File: src/rtl/instr_fetch_queue_pkg.sv
// Shared frontend types for the instruction fetch queue: fetch slot entry and slot popcount.
package instr_fetch_queue_pkg;

   localparam int unsigned VLEN     = 32;
   // Upper bound on slots per fetch beat accepted by popcount_slots().
   localparam int unsigned MaxSlots = 8;

   typedef struct packed {
      logic [VLEN-1:0] addr;
      logic [31:0]     instr;
   } fetch_entry_t;

   function automatic int unsigned popcount_slots(input logic [MaxSlots-1:0] mask);
      int unsigned cnt;
      cnt = 0;
      for (int unsigned i = 0; i < MaxSlots; i++) begin
         cnt = cnt + {31'b0, mask[i]};
      end
      return cnt;
   endfunction

endpackage

File: src/rtl/instr_fetch_queue_if.sv
// Fetch-side and decode-side handshake bundle of the instruction fetch queue.
interface instr_fetch_queue_if #(
   parameter int unsigned INSTR_PER_FETCH = 2,
   parameter int unsigned DEPTH           = 8
);
   import instr_fetch_queue_pkg::*;

   logic [INSTR_PER_FETCH-1:0]      valid_i;
   logic [INSTR_PER_FETCH*VLEN-1:0] addr_i;
   logic [INSTR_PER_FETCH*32-1:0]   instr_i;
   logic                            fetch_ready_o;
   logic                            instr_valid_o;
   logic                            instr_ready_i;
   logic [31:0]                     instr_o;
   logic [VLEN-1:0]                 addr_o;
   logic                            is_compressed_o;
   logic [$clog2(DEPTH):0]          usage_o;

   modport master (
      output valid_i, addr_i, instr_i, instr_ready_i,
      input  fetch_ready_o, instr_valid_o, instr_o, addr_o, is_compressed_o, usage_o
   );

   modport slave (
      input  valid_i, addr_i, instr_i, instr_ready_i,
      output fetch_ready_o, instr_valid_o, instr_o, addr_o, is_compressed_o, usage_o
   );

endinterface

File: src/rtl/instr_slot_compact.sv
// Valid-mask compaction: per-slot write offset (valid slots below it) and total valid count.
module instr_slot_compact import instr_fetch_queue_pkg::*; #(
   parameter int unsigned INSTR_PER_FETCH = 2,
   localparam int unsigned CntW = $clog2(INSTR_PER_FETCH + 1)
) (
   input  logic [INSTR_PER_FETCH-1:0]           valid_i,
   output logic [INSTR_PER_FETCH-1:0][CntW-1:0] offset_o,
   output logic [CntW-1:0]                      count_o
);

   logic [MaxSlots-1:0] valid_ext;

   always_comb begin
      valid_ext = '0;
      valid_ext[INSTR_PER_FETCH-1:0] = valid_i;
      count_o = CntW'(popcount_slots(valid_ext));
      for (int unsigned i = 0; i < INSTR_PER_FETCH; i++) begin
         offset_o[i] = CntW'(popcount_slots(valid_ext & ((MaxSlots'(1) << i) - MaxSlots'(1))));
      end
   end

endmodule

File: src/rtl/instr_fetch_queue.sv
// Instruction fetch queue: compacts re-aligned fetch slots into a circular FIFO, one issue per
// cycle. Define INSTR_FETCH_QUEUE_BYPASS_EN for same-cycle issue of the first slot when empty.
module instr_fetch_queue import instr_fetch_queue_pkg::*; #(
   parameter int unsigned INSTR_PER_FETCH = 2,
   parameter int unsigned DEPTH           = 8
) (
   input logic                clk_i,
   input logic                rst_ni,
   input logic                flush_i,
   instr_fetch_queue_if.slave bus
);

   localparam int unsigned CntW   = $clog2(INSTR_PER_FETCH + 1);
   localparam int unsigned PtrW   = $clog2(DEPTH);
   localparam int unsigned UsageW = PtrW + 1;

   fetch_entry_t                         mem_q [DEPTH];
   logic [PtrW-1:0]                      rptr_q, rptr_d, wptr_q, wptr_d;
   logic [UsageW-1:0]                    count_q, count_d;
   fetch_entry_t [INSTR_PER_FETCH-1:0]   slot_entry;
   logic [INSTR_PER_FETCH-1:0][CntW-1:0] slot_offset;
   logic [CntW-1:0]                      slot_cnt, push_cnt;
   logic [INSTR_PER_FETCH-1:0]           slot_we;
   logic [INSTR_PER_FETCH-1:0][PtrW-1:0] slot_idx;
   logic                                 fetch_ready, push, pop;
   logic                                 bypass_take;
   logic                                 head_valid;
   fetch_entry_t                         head;

   instr_slot_compact #(
      .INSTR_PER_FETCH(INSTR_PER_FETCH)
   ) u_compact (
      .valid_i (bus.valid_i),
      .offset_o(slot_offset),
      .count_o (slot_cnt)
   );

   always_comb begin
      for (int unsigned i = 0; i < INSTR_PER_FETCH; i++) begin
         slot_entry[i].addr  = bus.addr_i[i*VLEN +: VLEN];
         slot_entry[i].instr = bus.instr_i[i*32 +: 32];
      end
   end

   // Free-space check uses the registered count only, so a taken push can never overflow.
   assign fetch_ready = (UsageW'(DEPTH) - count_q) >= UsageW'(INSTR_PER_FETCH);
   assign push        = (|bus.valid_i) && fetch_ready && !flush_i;
   assign pop         = (count_q != '0) && bus.instr_ready_i && !flush_i;
   assign push_cnt    = push ? slot_cnt : '0;

`ifdef INSTR_FETCH_QUEUE_BYPASS_EN
   fetch_entry_t first_entry;
   logic         bypass_show;

   always_comb begin
      first_entry = slot_entry[0];
      for (int i = int'(INSTR_PER_FETCH) - 1; i >= 0; i--) begin
         if (bus.valid_i[i]) first_entry = slot_entry[i];
      end
   end

   assign bypass_show = (count_q == '0) && push;
   assign bypass_take = bypass_show && bus.instr_ready_i;

   always_comb begin
      head       = mem_q[rptr_q];
      head_valid = count_q != '0;
      if (bypass_show) begin
         head       = first_entry;
         head_valid = 1'b1;
      end
   end
`else
   assign bypass_take = 1'b0;

   always_comb begin
      head       = mem_q[rptr_q];
      head_valid = count_q != '0;
   end
`endif

   // A bypassed slot is always the lowest valid one (offset 0); the rest shift down by one.
   always_comb begin
      for (int unsigned i = 0; i < INSTR_PER_FETCH; i++) begin
         slot_we[i]  = push && bus.valid_i[i] && !(bypass_take && (slot_offset[i] == '0));
         slot_idx[i] = wptr_q + PtrW'(slot_offset[i]) - PtrW'(bypass_take);
      end
   end

   always_comb begin
      rptr_d  = rptr_q;
      wptr_d  = wptr_q;
      count_d = count_q;
      if (flush_i) begin
         rptr_d  = '0;
         wptr_d  = '0;
         count_d = '0;
      end else begin
         wptr_d  = wptr_q + PtrW'(push_cnt) - PtrW'(bypass_take);
         if (pop) rptr_d = rptr_q + PtrW'(1);
         count_d = count_q + UsageW'(push_cnt) - UsageW'(pop | bypass_take);
      end
   end

   always_ff @(posedge clk_i) begin
      if (!rst_ni) begin
         rptr_q  <= '0;
         wptr_q  <= '0;
         count_q <= '0;
      end else begin
         rptr_q  <= rptr_d;
         wptr_q  <= wptr_d;
         count_q <= count_d;
      end
   end

   always_ff @(posedge clk_i) begin
      for (int unsigned i = 0; i < INSTR_PER_FETCH; i++) begin
         if (rst_ni && slot_we[i]) mem_q[slot_idx[i]] <= slot_entry[i];
      end
   end

   assign bus.fetch_ready_o   = fetch_ready;
   assign bus.usage_o         = count_q;
   assign bus.instr_valid_o   = head_valid;
   assign bus.instr_o         = head_valid ? head.instr : '0;
   assign bus.addr_o          = head_valid ? head.addr : '0;
   assign bus.is_compressed_o = head_valid && (head.instr[1:0] != 2'b11);

endmodule

File: src/flat_wrapper.sv
// flat-port wrapper written by rule: the top's interface ports become plain ports
module instr_fetch_queue_flat import instr_fetch_queue_pkg::*;
#(
   parameter int unsigned INSTR_PER_FETCH = 2,
   parameter int unsigned DEPTH           = 8
)
  (clk_i, rst_ni, flush_i, bus_valid_i, bus_addr_i, bus_instr_i, bus_instr_ready_i, bus_fetch_ready_o, bus_instr_valid_o, bus_instr_o, bus_addr_o, bus_is_compressed_o, bus_usage_o);
  instr_fetch_queue_if #(.INSTR_PER_FETCH(INSTR_PER_FETCH), .DEPTH(DEPTH)) bus_i ();
  input logic clk_i;
  input logic rst_ni;
  input logic flush_i;
  input wire logic [$bits(bus_i.valid_i)-1:0] bus_valid_i;
  input wire logic [$bits(bus_i.addr_i)-1:0] bus_addr_i;
  input wire logic [$bits(bus_i.instr_i)-1:0] bus_instr_i;
  input wire logic [$bits(bus_i.instr_ready_i)-1:0] bus_instr_ready_i;
  output wire logic [$bits(bus_i.fetch_ready_o)-1:0] bus_fetch_ready_o;
  output wire logic [$bits(bus_i.instr_valid_o)-1:0] bus_instr_valid_o;
  output wire logic [$bits(bus_i.instr_o)-1:0] bus_instr_o;
  output wire logic [$bits(bus_i.addr_o)-1:0] bus_addr_o;
  output wire logic [$bits(bus_i.is_compressed_o)-1:0] bus_is_compressed_o;
  output wire logic [$bits(bus_i.usage_o)-1:0] bus_usage_o;
  assign bus_i.valid_i = bus_valid_i;
  assign bus_i.addr_i = bus_addr_i;
  assign bus_i.instr_i = bus_instr_i;
  assign bus_i.instr_ready_i = bus_instr_ready_i;
  assign bus_fetch_ready_o = bus_i.fetch_ready_o;
  assign bus_instr_valid_o = bus_i.instr_valid_o;
  assign bus_instr_o = bus_i.instr_o;
  assign bus_addr_o = bus_i.addr_o;
  assign bus_is_compressed_o = bus_i.is_compressed_o;
  assign bus_usage_o = bus_i.usage_o;
  instr_fetch_queue #(.INSTR_PER_FETCH(INSTR_PER_FETCH), .DEPTH(DEPTH)) u_core (.clk_i(clk_i), .rst_ni(rst_ni), .flush_i(flush_i), .bus(bus_i));
endmodule
File: config.mk
export PLATFORM = asap7
export DESIGN_NAME = instr_fetch_queue_flat
export DESIGN_NICKNAME = d
export VERILOG_FILES = /design/src/rtl/instr_fetch_queue_pkg.sv /design/src/rtl/instr_fetch_queue_if.sv /design/src/rtl/instr_slot_compact.sv /design/src/rtl/instr_fetch_queue.sv /design/src/flat_wrapper.sv
export SDC_FILE = /design/constraint.sdc
export NUM_CORES = 1
export LEC_CHECK = 0
export ABC_AREA = 1
export BUFFER_PORTS_ARGS = -buffer_cell BUFx4_ASAP7_75t_R
export CORE_AREA = 0.8 0.8 42 21.7
export CORNER = TC
export CTS_BUF_LIST = BUFx2_ASAP7_75t_R
export DETAILED_ROUTE_END_ITERATION = 6
export DIE_AREA = 0 0 42.8 22.5
export PLACE_DENSITY = 0.85
export SYNTH_ARGS = -nofsm -noshare
export SYNTH_HDL_FRONTEND = slang
export SYNTH_SLANG_ARGS = --single-unit
File: constraint.sdc
# times in ps, capacitances in fF
create_clock -name clk_i -period 970 [get_ports clk_i]
set_input_delay 48.5 -clock clk_i [delete_from_list [all_inputs] [get_ports clk_i]]
set_output_delay 48.5 -clock clk_i [all_outputs]
set_load 2 [all_outputs]
* Word level (Yosys, flattened, before mapping)
Memory sizes are Yosys's and may differ from the RTL's. A register that Yosys moved wholly into a read port is not among the register bits.
Cells that the tools add are included.
** Word-level totals
- Input port bits :: 134
- Memories :: 1
- Flip-flop bits (word level) :: 10
- Logic and storage cells :: 36
- Memory bits (writable) :: 512
** Operators by class
- Reductions and logical operators :: 13
- Bitwise gates (word level) :: 1
- Magnitude comparators :: 1
- $add $sub $neg :: 7
- Eq/ne operators :: 1
- Multiplexer cells :: 9
** Memories
- u_core.mem_q :: words 8, bits a word 64, rd ports 1, clocked after memory_dff 1, write ports 2, RTL line instr_fetch_queue.sv:17 : fetch_entry_t mem_q [DEPTH];
** Operators with widths (count)
- $mux 32 :: 2
- $logic_and 1x1->1 :: 9
- $mux 3 :: 2
- $add 4x2->4 :: 1
- $ge 4x2->1 const B :: 1
- $mux 1 :: 4
- $reduce_bool 4->1 :: 1
- $reduce_or 2->1 :: 2
- $sub 4x1->4 :: 1
- $sub 4x4->4 const A :: 1
- $add 3x1->3 :: 1
- $add 3x1->3 const B :: 1
- $add 3x2->3 :: 1
- $add 1x1->2 :: 1
- $mux 2 :: 1
- $ne 2x2->1 const B :: 1
- $logic_not 1->1 :: 1
- $not 1->1 :: 1

* Longest topological paths before layout
Gate-level depths: netlist of the first run.
- Depth in word-level cells :: 8
- Depth in mapped cells :: 13

* Hierarchy
A second synthesis of the first run with hierarchy kept.
** Second synthesis, totals
- Cells, all modules :: 3939
- Area, all modules :: 481.898 µm²
** Modules (own cells, without submodules)
- instr_fetch_queue :: area each 481.300 µm², times used 1, cells each 3932
- instr_slot_compact :: area each 0.598 µm², times used 1, cells each 7

* Worst setup path after synthesis of the first run
No wires, ideal clock.
- Kind :: reg-to-reg
- Start :: register u_core.count_q[3], in the netlist u_core.bus.usage_o[3]
- End :: register u_core.count_q[1], in the netlist u_core.bus.usage_o[1]
- Setup slack :: 626.9 ps
- Library setup time :: 20.3 ps
- Data required time :: 949.7 ps
- Clock period less this slack :: 343.1 ps
- Cell stages (with the launch flop) :: 11
- Arrival time :: 322.8 ps
- Cells stage by stage :: DFFHQNx1 > NAND2x1 > NOR2x1 > BUFx3 > INVx3 > NAND2x2 > XOR2x2 > NOR2x2 > FAx1 > INVx1 > AND3x1
** On the way
- Elaborated cells on any way between the ends :: 10
** RTL lines
- start: declaration :: RTL line instr_fetch_queue.sv:19 : logic [UsageW-1:0] count_q, count_d;
- start signal: assignment :: RTL line instr_fetch_queue.sv:113 : count_q <= count_d;
- $reduce_bool 4->1
- via bus_instr_valid_o :: RTL line flat_wrapper.sv:17 : output wire logic [$bits(bus_i.instr_valid_o)-1:0] bus_instr_valid_o;
- $logic_and 1x1->1 (2 in series) :: RTL line instr_fetch_queue.sv:48 : assign pop = (count_q != '0) && bus.instr_ready_i && !flush_i;
- $sub 4x1->4 :: RTL line instr_fetch_queue.sv:101 : count_d = count_q + UsageW'(push_cnt) - UsageW'(pop | bypass_take);
The timed path passes the listed nets, and every way through them passes these cells.
A chain may end at the register's enable or synchronous reset.

==> out/results.tsv, run 1 <==
metric	value	unit
hold_class	input port to flop	
slew_headroom	6.55	%
status	complete, no violations	
tns	0	ps
die_h	22.5	um
cellPowerDensity	3040	nW/um^2
maxCapViolCount	0	
fin_area	569	sq um
track_usage	15.4	%
viasPerCell	8.10	
ys_ff_latch	525	
fmax	1330	MHz
nets	4831	
wire_per_inst	2.53	um
swShare	31.3	%
cts_sinks	525	
grt_first_pass_wirelength	19.2	mm
required	922	ps
routed_wirelength	12.5	mm
ys_warn_count	1	
clock_latency	130	ps
worst_pin_slew	299	ps
path_class	flop to primary output	
placeableCoreArea	855	sq um
wl_m3	5.52	mm
drive_gt1_share	37.1	%
drtAntennaViolNets	0	
cts_setup_buffers	0	
drtIter0Drc	683	
grt_max_degree	143	
ys.flop_type	DFFHQNx1	
num_vias	40000	
ir_drop	0.00110	V
p_switching	0.541	mW
htreeDepth	3	
start_util	59.9	%
clk_pin_slew	30	ps
grt_pass1_vias	35800	
synth_seq_area_share	29.9	%
synth.area.top_cells	DFFHQNx1 (30%), AO21x1 (11%), AOI21x1 (10%)	
synth_top_area_cell	DFFHQNx1	
portBuffers	204	
syn_avg_cell_area	0.125	sq um
wl_m2	4.61	mm
regArea	153	sq um
place.gp.congestion	0.563	
rsz0062_at_grt	false	
rows	77	
setup_viol	0	
grt.overflow.total	0	
final_max_slew_viol_count	0	
die_w	42.8	um
cts_tree	done	
yosysMostFrequentCell	AO21x1	
num_antenna_cells	0	
area_growth	11.0	%
p_comb_share	29.0	%
pwr-share-seq	49.3	%
cts_buffer_depth	3	
die_area	963	sq um
arrival	704	ps
p_int	1.19	mW
crit_fanout	114	
fillers	4177	
clock_power_share	21.7	%
syn_area	513	sq um
clock_skew	14.5	ps
crit_path_start_kind	flop	
synth_fp_nets	4225	
synth_cells	4090	
cts-buffers-inserted	87	
leakagePower	592	nW
netlist_top_cells_count	AO21x1 (647), DFFHQNx1 (525), AOI21x1 (454)	
synthDistinctLibCells	30	
synthArstFlopShare	0	%
root_buffer	BUFx2	
dr_wl_m4	2.13	mm
drc	0	
dr.pass1.iters	4	
dpl.hpwl	7.29	mm
multiInputGateArea	306	sq um
hold_viol_final	0	
synth_top_area_share	29.9	%
place_area	504	sq um
period_share	77.6	%
io_pins	205	
end_kind	primary output	
fin_crit	753	ps
fin_util	66.6	%
-- power by group through the flow --
stage	logic (mW)	clock network (mW)	registers, mW
6_report	0.501	0.376	0.853
5_1_grt	0.523	0.397	0.858
4_1_cts	0.490	0.372	0.852
3_5_place_dp	0.442	0	0.880
3_3_place_gp	0.437	0	0.879
2_1_floorplan	0.384	0	0.871
-- registers in the layout (all words and copies together), names as in the netlist, named ones only --
name,flops
u_core.mem_q,512
u_core.bus.usage_o,4
u_core.rptr_q,3
u_core.wptr_q,3
-- through the flow --
| step | worst slack, ps | total power, mW | hold WS, ps | std cells |
|---|---|---|---|---|
| 5_1_grt | 188 | 1.78 | 0.301 | 4943 |
| 4_1_cts | 255 | 1.71 | 0.0650 | 4831 |
| 3_3_place_gp | 373 | 1.32 | 62.2 | 4039 |
| 3_5_place_dp | 353 | 1.32 | 62.7 | 4039 |
| 2_1_floorplan | 627 | 1.25 | 51.7 | 4090 |
| 6_report | 217 | 1.73 | 16.2 | 4943 |
-- layout make-up --
class / instances / share of cell area [%]
clock inverters: 17 / 0.184
flip-flops and latches: 525 / 26.9
inverters: 284 / 2.26
well taps: 193 / 0.988
multi-input cells: 2788 / 53.7
clock buffers: 126 / 1.61
repair buffers: 1010 / 14.4
-- routing by layer --
metal	vias up	GRT usage, %	part of all wire (%)
M3	3507	28.2	44
M7	-	0	0.016
M4	341	4.92	17
M5	6	2.08	2.0
M1	14800	-	-
M2	21400	40.3	37
M6	4	0	0.024
-- repair_timing --
action	CTS	global route
endpoints found under the hold margin	525	282
gates resized for setup	0	0
hold buffers	649	112
-- placed cells by master (no fill, tap or decap), drive strengths merged --
cell,Yosys,routed
BUF,493,1136
AO21,647,647
DFFHQN,525,525
AOI21,454,454
OR3,383,383
OAI21,322,322
INV,284,301
AND2,263,263
NAND2,224,224
NOR2,207,207
NAND3,132,132
AOI22,65,65
OA21,63,63
AND3,24,24
XOR2,2,2
XNOR2,1,1
FA,1,1
-- path summary, 6_finish.rpt --
path	startpoint	cells past startpoint	slack (ps)	end
setup / recovery	flop	7	217	bus_instr_o[31]
hold / removal	bus_addr_i[35]	6	16	u_core.mem_q[0][35]$_DFFE_PP_
setup reg to reg	u_core.bus.usage_o[1]$_SDFF_PP0_	14	280	u_core.mem_q[6][62]$_DFFE_PP_
hold reg to reg	u_core.mem_q[4][4]$_DFFE_PP_	2	63	u_core.mem_q[4][4]$_DFFE_PP_
-- logic make-up after synthesis --
group	share of synthesized area, %
AO/OA/AOI/OAI	31.8
AND/OR/NAND/NOR	27.7
buffers and inverters	10.5
flip-flops	29.9
XOR/XNOR	0.0938
adder cells (fa/ha/maj)	0.0398
-- critical path, stage by stage, from the launching register on --
cell and delay (ps):
DFFHQNx3 141, INVx4 95, BUFx6f 74, AO21x1 53, AO21x1 23, AO21x1 25, AOI21x1 25, BUFx4 45
Note: power is estimated with default switching activity, not from simulation.
==> run 2: changes to the inputs <==
ABC_AREA = 0   (was 1)
CORE_AREA = 0.8 0.8 39.1 20.2   (was 0.8 0.8 42 21.7)
DIE_AREA = 0 0 39.9 21   (was 0 0 42.8 22.5)
PLACE_DENSITY = 0.86   (was 0.85)
clock period = 785 ps   (was 970 ps; I/O delays follow)
==> run 2 against run 1 <==
Non-clock buffer count fell by 52; sequential share of layout area grew 3.4 points; sequential power up 22%; clock power is 19% higher.
==> out/results.tsv, run 2 <==
metric	value	unit	change
status	complete, no violations		
cts_setup_buffers	0		unchanged
hold_viol_final	0		unchanged
netlist_top_cells_count	DFFHQNx1 (525), NOR2x1 (515), OR3x1 (387)		
synthArstFlopShare	0	%	unchanged
grt_first_pass_wirelength	18.8	mm	-2.4%
pwr-share-seq	50.2	%	+0.9 points
synthDistinctLibCells	34		+13%
start_util	60.6	%	+0.63 points
viasPerCell	8.48		+4.6%
ys.flop_type	DFFHQNx1		
clock_skew	13.7	ps	-0.788 ps
syn_area	445	sq um	-13%
synth_top_area_share	34.4	%	+4.6 points
synth_top_area_cell	DFFHQNx1		
num_vias	38300		-4.3%
dr.pass1.iters	5		+1
required	746	ps	-176 ps
drive_gt1_share	49.5	%	+12 points
fin_area	505	sq um	-11%
final_common_cell	BUFx2		
p_switching	0.589	mW	+8.8%
hold_class	input port to flop		
p_int	1.48	mW	+25%
clock_latency	129	ps	about the same
fmax	1560	MHz	
ys_ff_latch	525		unchanged
final_cells	4523		-8.5%
fin_crit	639	ps	
dr_wl_m4	2.87	mm	+34%
clock_power_share	21.7	%	about the same
wl_m3	5.37	mm	-2.7%
cts_tree	done		
die_w	39.9	um	-6.8%
worst_pin_slew	319	ps	+20.2 ps
yosysMostFrequentCell	DFFHQNx1		
path_class	flop to primary output		
drc	0		unchanged
drtIter0Drc	1503		+120%
dpl.hpwl	6.67	mm	-8.6%
largest_register_ffs	512		unchanged
cellPowerDensity	4100	nW/um^2	+35%
wl_m2	4.11	mm	-11%
setup_viol	0		unchanged
cts-buffers-inserted	85		-2.3%
ys_warn_count	1		unchanged
root_buffer	BUFx2		
rows	71		-7.8%
ir_drop	0.00207	V	+89%
die_area	838	sq um	-13%
synth.area.top_cells	DFFHQNx1 (34%), NOR2x1 (10%), OA21x2 (8.8%)		
cp_num_buf_inv	2		-1
end_kind	primary output		
synth_cells	3584		-12%
maxCapViolCount	0		unchanged
crit_fanout	66		-42%
r2r_setup_slack	204	ps	-76 ps
arrival	600	ps	-105 ps
critPathSlowestCell	DFFHQNx3		
io_pins	205		unchanged
dp_cells	3685		-8.8%
final_max_slew_viol_count	0		unchanged
clk_pin_slew	27	ps	-3 ps
hold_slack	14.5	ps	-1.71 ps
crit_chain	BUFx6f, OA211x2, OR3x1, AND3x1, BUFx4		
portBuffers	204		unchanged
drtAntennaViolNets	0		unchanged
placeableCoreArea	734	sq um	-14%
num_antenna_cells	0		unchanged
synth_fp_nets	3719		-12%
period_share	81.4	%	
p_comb_share	28.1	%	-0.9 points
nets	4434		-8.2%
wire_per_inst	2.80	um	+11%
grt_max_degree	129		-9.8%
syn_avg_cell_area	0.124	sq um	-1.1%
cts_sinks	525		unchanged
place_area	444	sq um	-12%
area_growth	13.7	%	
synth_seq_area_share	34.4	%	+4.6 points
slew_headroom	0.230	%	-6.3 points
grt.overflow.total	0		unchanged
grt_pass1_vias	33900		-5.2%
place.gp.congestion	0.578		+2.7%
tns	0	ps	unchanged
layout_common_cells	BUFx2 (827), DFFHQNx1 (521), NOR2x1 (515)		
track_usage	17.7	%	+2.3 points
rsz0062_at_grt	false		
cts_buffer_depth	3		unchanged
swShare	28.4	%	-2.9 points
leakagePower	502	nW	-15%
crit_family	flip-flops		
htreeDepth	3		unchanged
crit_path_start_kind	flop		
routed_wirelength	12.7	mm	+1.3%
die_h	21	um	-6.7%
cp_slowest_stage_delay	148	ps	+7 ps
-- run 2: layout make-up --
cell class,instances,area (sq um)
well taps,178,5.19
multi-input cells,2457,247
inverters,272,12.1
clock inverters,11,0.656
clock buffers,122,8.89
flip-flops and latches,525,153
fillers,3627,229
repair buffers,958,78.0
-- run 2: metal layers --
| layer | GRT usage (%) | vias to the layer above | share of wire [%] |
|---|---|---|---|
| M1 | - | 13800 | - |
| M2 | 45.4 | 19500 | 32 |
| M3 | 31.8 | 4492 | 42 |
| M4 | 6.70 | 499 | 23 |
| M5 | 2.76 | 14 | 2.5 |
| M6 | 0.0734 | 0 | 0.10 |
| M7 | 0 | - | 0 |
-- run 2: repair_timing --
| item | CTS | global route |
|---|---|---|
| hold endpoints to repair | 525 | 106 |
| hold buffers | 653 | 52 |
| gates resized for setup | 0 | 0 |
-- run 2: metrics by stage --
| step | utilization [%] | total power [mW] | setup WS, ps |
|---|---|---|---|
| floorplan | - | 1.47 | 429 |
| global placement | 60.5 | 1.56 | 275 |
| detailed placement | 60.5 | 1.56 | 267 |
| CTS | 68.3 | 2.05 | 166 |
| global route | 68.8 | 2.12 | 134 |
| finish | 68.8 | 2.07 | 146 |
-- run 2: path summary, 6_finish.rpt --
check | end | cells after the start | from
min | u_core.mem_q[4][62]$_DFFE_PP_ | 5 | bus_addr_i[30]
min reg2reg | flop | 2 | u_core.rptr_q[2]$_SDFFE_PP0P_
max reg2reg | u_core.mem_q[2][29]$_DFFE_PP_ | 8 | u_core.wptr_q[2]$_SDFF_PP0_
max | bus_instr_o[30] | 5 | flop
-- run 2: power by group through the flow --
| stage | Sequential, mW | Combinational, mW | Clock (mW) |
|---|---|---|---|
| floorplan | 1.06 | 0.403 | 0 |
| finish | 1.04 | 0.582 | 0.449 |
| global route | 1.05 | 0.605 | 0.470 |
| CTS | 1.04 | 0.569 | 0.441 |
| global placement | 1.07 | 0.484 | 0 |
| detailed placement | 1.07 | 0.489 | 0 |
-- run 2: tightest hold or removal path: cells and delay by family --
kind                   cells  cell delay [ps]
AOI/OAI and AO/OA          1               29
buffers and inverters      4               87
-- run 2: kinds of logic (layout without fill, tap and decap cells) --
| logic type | after synthesis | in the layout | share of synthesized area (%) |
|---|---|---|---|
| xor gates and xnor gates | 8 | 8 | 0.289 |
| DFF | 525 | 525 | 34.4 |
| buffers and inverters | 602 | 1363 | 9.94 |
| and+or+nand+nor | 1538 | 1538 | 30.6 |
| adders and majority gates | 1 | 1 | 0.0459 |
| AOI/OAI and AO/OA | 910 | 910 | 24.7 |
